--- src/rtl/i2c_pkg.sv ---
// Shared types and constants for the I2C slave read controller.
// Holds the SDA drive selector codes, the controller state encoding and bus constants.
package i2c_pkg;

  typedef enum logic [1:0] {
    SDA_IDLE   = 2'b00,
    SDA_ACK    = 2'b01,
    SDA_NACK   = 2'b10,
    SDA_TX_OUT = 2'b11
  } sda_mode_t;

  typedef enum logic [3:0] {
    ST_IDLE       = 4'd0,
    ST_RX_ADDR    = 4'd1,
    ST_ADDR_CHECK = 4'd2,
    ST_ACK_ADDR   = 4'd3,
    ST_NACK       = 4'd4,
    ST_TX_LOAD    = 4'd5,
    ST_TX_BYTE    = 4'd6,
    ST_CHECK_ACK  = 4'd7,
    ST_ACK_DONE   = 4'd8
  } ctrl_state_t;

  localparam logic [6:0] GEN_CALL_ADDR = 7'h00;
  localparam logic [3:0] ADDR_BITS     = 4'd8;
  // The first data bit is presented by the load itself, so only seven shifts follow.
  localparam logic [3:0] TX_SHIFTS     = 4'd7;

  function automatic sda_mode_t sda_mode_of(ctrl_state_t s);
    sda_mode_t m;
    case (s)
      ST_ACK_ADDR: m = SDA_ACK;
      ST_NACK:     m = SDA_NACK;
      ST_TX_LOAD:  m = SDA_TX_OUT;
      ST_TX_BYTE:  m = SDA_TX_OUT;
      default:     m = SDA_IDLE;
    endcase
    return m;
  endfunction

endpackage

--- src/rtl/i2c_bit_counter.sv ---
// 4-bit bit counter with synchronous clear (priority) and increment.
// Shared between address reception and transmit shift counting.
module i2c_bit_counter (
  input  logic       clk,
  input  logic       n_rst,
  input  logic       clear,
  input  logic       inc,
  output logic [3:0] count
);

  logic [3:0] count_q;
  logic [3:0] count_d;

  always_comb begin
    count_d = count_q;
    if (clear) begin
      count_d = 4'd0;
    end else if (inc) begin
      count_d = count_q + 4'd1;
    end
  end

  always_ff @(posedge clk or negedge n_rst) begin
    if (!n_rst) begin
      count_q <= 4'd0;
    end else begin
      count_q <= count_d;
    end
  end

  assign count = count_q;

endmodule

--- src/rtl/i2c_slave_ctrl.sv ---
// I2C slave read-transfer controller: address match, ACK/NACK and transmit byte sequencing.
// Define I2C_GEN_CALL_EN to also accept the general-call read address byte 8'h01.
module i2c_slave_ctrl
  import i2c_pkg::*;
#(
  parameter logic [6:0] SLAVE_ADDR = 7'h39
) (
  input  logic       clk,
  input  logic       n_rst,
  input  logic       start_det,
  input  logic       stop_det,
  input  logic       scl_rise,
  input  logic       scl_fall,
  input  logic       sda_in,
  input  logic [7:0] rx_byte,
  input  logic       fifo_empty,
  output logic [1:0] sda_mode,
  output logic       rx_enable,
  output logic       load_data,
  output logic       read_fifo,
  output logic       tx_enable,
  output logic       busy
);

  ctrl_state_t state_q, state_d;
  sda_mode_t   sda_mode_q, sda_mode_d;
  logic        rx_enable_q, rx_enable_d;
  logic        load_data_q, load_data_d;
  logic        read_fifo_q, read_fifo_d;
  logic        tx_enable_q, tx_enable_d;
  logic        busy_q, busy_d;

  logic [3:0]  bit_cnt;
  logic        cnt_clear;
  logic        cnt_inc;
  logic        tx_shift;
  logic        addr_match;

  i2c_bit_counter u_bit_counter (
    .clk   (clk),
    .n_rst (n_rst),
    .clear (cnt_clear),
    .inc   (cnt_inc),
    .count (bit_cnt)
  );

`ifdef I2C_GEN_CALL_EN
  assign addr_match = (rx_byte[7:1] == SLAVE_ADDR) || (rx_byte[7:1] == GEN_CALL_ADDR);
`else
  assign addr_match = (rx_byte[7:1] == SLAVE_ADDR);
`endif

  always_comb begin
    state_d   = state_q;
    cnt_clear = 1'b0;
    cnt_inc   = 1'b0;
    tx_shift  = 1'b0;

    case (state_q)
      ST_IDLE: begin
        if (start_det) begin
          state_d   = ST_RX_ADDR;
          cnt_clear = 1'b1;
        end
      end
      ST_RX_ADDR: begin
        if (scl_rise) begin
          cnt_inc = 1'b1;
        end else if (scl_fall && (bit_cnt == ADDR_BITS)) begin
          state_d = ST_ADDR_CHECK;
        end
      end
      ST_ADDR_CHECK: begin
        if (addr_match && rx_byte[0] && !fifo_empty) begin
          state_d = ST_ACK_ADDR;
        end else begin
          state_d = ST_NACK;
        end
      end
      ST_ACK_ADDR: begin
        if (scl_fall) state_d = ST_TX_LOAD;
      end
      ST_NACK: begin
        if (scl_fall) state_d = ST_IDLE;
      end
      ST_TX_LOAD: begin
        cnt_clear = 1'b1;
        state_d   = ST_TX_BYTE;
      end
      ST_TX_BYTE: begin
        if (scl_fall) begin
          if (bit_cnt < TX_SHIFTS) begin
            tx_shift = 1'b1;
            cnt_inc  = 1'b1;
          end else begin
            state_d = ST_CHECK_ACK;
          end
        end
      end
      ST_CHECK_ACK: begin
        if (scl_rise) state_d = sda_in ? ST_IDLE : ST_ACK_DONE;
      end
      ST_ACK_DONE: begin
        if (scl_fall) state_d = fifo_empty ? ST_IDLE : ST_TX_LOAD;
      end
      default: begin
        state_d = ST_IDLE;
      end
    endcase

    // Bus conditions override everything; STOP beats a simultaneous START.
    if (stop_det) begin
      state_d   = ST_IDLE;
      cnt_clear = 1'b0;
      cnt_inc   = 1'b0;
      tx_shift  = 1'b0;
    end else if (start_det) begin
      state_d   = ST_RX_ADDR;
      cnt_clear = 1'b1;
      cnt_inc   = 1'b0;
      tx_shift  = 1'b0;
    end
  end

  // Outputs decode the next state so they switch together with the state register.
  always_comb begin
    sda_mode_d  = sda_mode_of(state_d);
    rx_enable_d = (state_d == ST_RX_ADDR);
    load_data_d = (state_d == ST_TX_LOAD);
    read_fifo_d = (state_d == ST_TX_LOAD);
    tx_enable_d = tx_shift;
    busy_d      = (state_d != ST_IDLE);
  end

  always_ff @(posedge clk or negedge n_rst) begin
    if (!n_rst) begin
      state_q     <= ST_IDLE;
      sda_mode_q  <= SDA_IDLE;
      rx_enable_q <= 1'b0;
      load_data_q <= 1'b0;
      read_fifo_q <= 1'b0;
      tx_enable_q <= 1'b0;
      busy_q      <= 1'b0;
    end else begin
      state_q     <= state_d;
      sda_mode_q  <= sda_mode_d;
      rx_enable_q <= rx_enable_d;
      load_data_q <= load_data_d;
      read_fifo_q <= read_fifo_d;
      tx_enable_q <= tx_enable_d;
      busy_q      <= busy_d;
    end
  end

  assign sda_mode  = sda_mode_q;
  assign rx_enable = rx_enable_q;
  assign load_data = load_data_q;
  assign read_fifo = read_fifo_q;
  assign tx_enable = tx_enable_q;
  assign busy      = busy_q;

endmodule
--- config.mk ---
export PLATFORM = asap7
export DESIGN_NAME = i2c_slave_ctrl
export DESIGN_NICKNAME = d
export VERILOG_FILES = /design/src/rtl/i2c_pkg.sv /design/src/rtl/i2c_bit_counter.sv /design/src/rtl/i2c_slave_ctrl.sv
export SDC_FILE = /design/constraint.sdc
export NUM_CORES = 1
export LEC_CHECK = 0
export ABC_CLOCK_PERIOD_IN_PS = 260
export BUFFER_PORTS_ARGS = -buffer_cell BUFx2_ASAP7_75t_R
export CAP_MARGIN = 20
export CORE_ASPECT_RATIO = 0.6
export CORE_MARGIN = 1
export CORE_UTILIZATION = 30
export CORNER = BC
export CTS_CLUSTER_SIZE = 28
export DETAILED_ROUTE_END_ITERATION = 12
export PLACE_DENSITY = 0.54
export RECOVER_POWER = 50
export SETUP_SLACK_MARGIN = 30.0
export SLEW_MARGIN = 20
export SYNTH_ARGS = -nofsm -noshare
export SYNTH_HDL_FRONTEND = slang
export SYNTH_SLANG_ARGS = --single-unit
--- constraint.sdc ---
# times in ps, capacitances in fF
create_clock -name clk -period 260 [get_ports clk]
set_input_delay 39 -clock clk [delete_from_list [all_inputs] [get_ports clk]]
set_output_delay 39 -clock clk [all_outputs]
set_load 1 [all_outputs]
==> results.ini <==
[critical_path]
cp_max_fo=12
startpoint_type=register
r2r_slack_ps=36
path_class=register to register
crit_arrival_ps=252
reg2reg_depth=6
rr_startpoint=state_q[1]
end_kind=register
required_ps=288
r2r-end=sda_mode[0]

[yosys]
ys_seq_area_share_pct=36.0
synth_area_per_cell_um2=0.130
synth_area_leader_cell=DFFASRHQNx1
synthCells=113
synth_area_leaders=DFFASRHQNx1 36%, INVx1 5.3%, NOR2x1 4.7%
synth_area_um2=14.7
synth_top_area_share_pct=36.0
yosysWarnings=1
synthDistinctLibCells=36
ys_ff_latch=14

[global_route]
top_usage_layer=M2
gr-usage-m2_pct=10.5
globalRoutem3Util_pct=6.86
grt_pass1_vias=1012
grt_overflow=0
grt_max_degree=15
grt_pass1_wl_um=451
grtUsagem4_pct=1.41
grt_usage_pct=4.16

[clock_tree]
clk_root_buffer_cell=BUFx2
clkTransAtPathRegs_ps=19
ctsLongestPathBuffers=2
clock_sink_count=14
cts_resized=0
hold_buffers=0
cts_made_buffers=3
insertion_delay_ps=32
post-cts-setup-buffer-count=0
cts_tree=done
htreeDepth=1

[detailed_routing]
dr.pass1.iters=2
wl_um=279
m4_wirelength_um=34
route.detailed.drc=0
wirelength_m2_um=118
antenna_left=0
wl_m3_um=115
vias_per_cell=6.12
vias=1132
wire_per_inst_um=1.51
drt_iter0_drc=59

[floorplanning]
die_area_um2=82.1
die_x_um=11.0
fp.coreArea_um2=46.3
start_util_pct=31.9
die_h_um=7.43
io_pins=23
num_rows=19

[timing]
skew_ps=2.36
hold_violations=0
max_slew_margin_pct=74.0
slew_violations=0
clock.fmax_ghz=4.46
fin_crit_sh_pct=86.3
post-route-min-period_ps=224
worst_slack_ps=35.7
fin_setup_tns_ps=0
setup_viol_count_final=0
grt_setup_unrepaired=no
tightestPinTransition_ps=83.1

[power]
netSwitchingFraction_pct=34.9
p_seq_share_pct=39.5
power_mw=0.173
p_per_area_nw_per_um2=9680
p_int_mw=0.113
combPwrFrac_pct=25.7
power_leakage_nw=8.70
max-vdd-ir-drop_mv=2.49
power_frac_clock_pct=34.8
netSwitchingPower_mw=0.0603

[cells_and_area]
final_common_cell=BUFx2
fin_area_um2=17.9
layout-drive-gt1-share_pct=35.4
num_antenna_cells=0
final_nets=164
synthToLayoutAreaGrowth_pct=21.3
final_cell_mix=25 x BUFx2, 18 x INVx1, 14 x DFFASRHQNx1, 14 x TIEHIx1, 8 x NOR2x1

[job]
cap_viol_max_count=0

[placed_design]
placed_area_um2=17.5
port_buffers=22
place.gp.congestion=0.513
dp_hpwl_um=226
place_ws_ps=41.5

[outcome]
status=finished, final reports clean

[hold_path]
min_path_type=primary input to asynchronous set/reset pin

## worst max path at each step
stage | from | end | slack [ps] | cells past startpoint
after CTS | state_q[1] | sda_mode[0] | 37 | 6
after floorplan | state_q[0] | sda_mode[0] | 53 | 7
after global routing | state_q[1] | sda_mode[0] | 31 | 6
after global placement | state_q[1] | sda_mode[0] | 43 | 6
final | state_q[1] | sda_mode[0] | 36 | 6
after detailed placement | state_q[1] | sda_mode[0] | 41 | 6
## routing by layer
metal  vias up  share of wire, %
M1         444                 -
M2         607                42
M3          72                41
M4           9                12
M5           0               3.9
M6           0                 0
M7           -                 0
## cell families (layout without fill, tap and decap cells)
family                 after synthesis  after routing  synth area share [%]
buffers and inverters               27             48                  10.7
AO/OA/AOI/OAI                       25             25                  21.0
AND/OR/NAND/NOR                     45             45                  30.9
other                                1             14                 0.297
flip-flops                          14             14                  36.0
XOR/XNOR                             1              1                  1.19
## cells in the mapped netlist, drive strengths merged
library cell and number:
INV 22, DFFASRHQN 14, NOR2 8, AND2 7, AND3 7, NAND2 7, AND5 5, BUF 5
OA21 4, AND4 3, AO21 3, AO32 3, AOI21 3, OA211 3, OAI21 3, OR4 3
OA31 2, OAI22 2, OR3 2, AO221 1, AO22 1, NAND3 1, OR2 1, OR5 1
TIEHI 1, XNOR2 1
## through the flow
stage	instances	hold WS, ps	utilization, %
after CTS	185	9.63	38.6
final	185	9.37	38.6
after detailed placement	181	44.3	37.8
after global routing	185	9.54	38.6
after floorplan	126	22.1	-
after global placement	181	44.9	37.8
## flip-flops by register name (all words and copies together) (netlist names)
signal,flops
busy,1
u_bit_counter.count,4
read_fifo,1
state_q,4
sda_mode,2
rx_enable,1
tx_enable,1
## cell type report
class	instances	area [um2]
Timing Repair Buffer	22	1.60
Inverter	22	1.04
Sequential cell	14	5.31
Clock buffer	4	0.394
Fill cell	223	28.4
Tap cell	38	1.11
Tie cell	14	0.612
Multi-Input combinational cell	71	7.81
## worst max-delay path, stage by stage, from the launching register on
cell	delay, ps
DFFASRHQNx1	78
NOR2x1	20
OA211x2	30
OR3x1	22
OA31x2	25
XNOR2x1	18
AO32x2	26
## power groups by stage
stage               Combinational [mW]  Clock, mW  Sequential [mW]
CTS                             0.0444     0.0618           0.0683
finish                          0.0444     0.0603           0.0684
detailed placement              0.0443          0           0.0698
floorplan                       0.0333          0           0.0689
global placement                0.0443          0           0.0699
global route                    0.0467     0.0635           0.0688
Power figures use the tool's default switching activity.
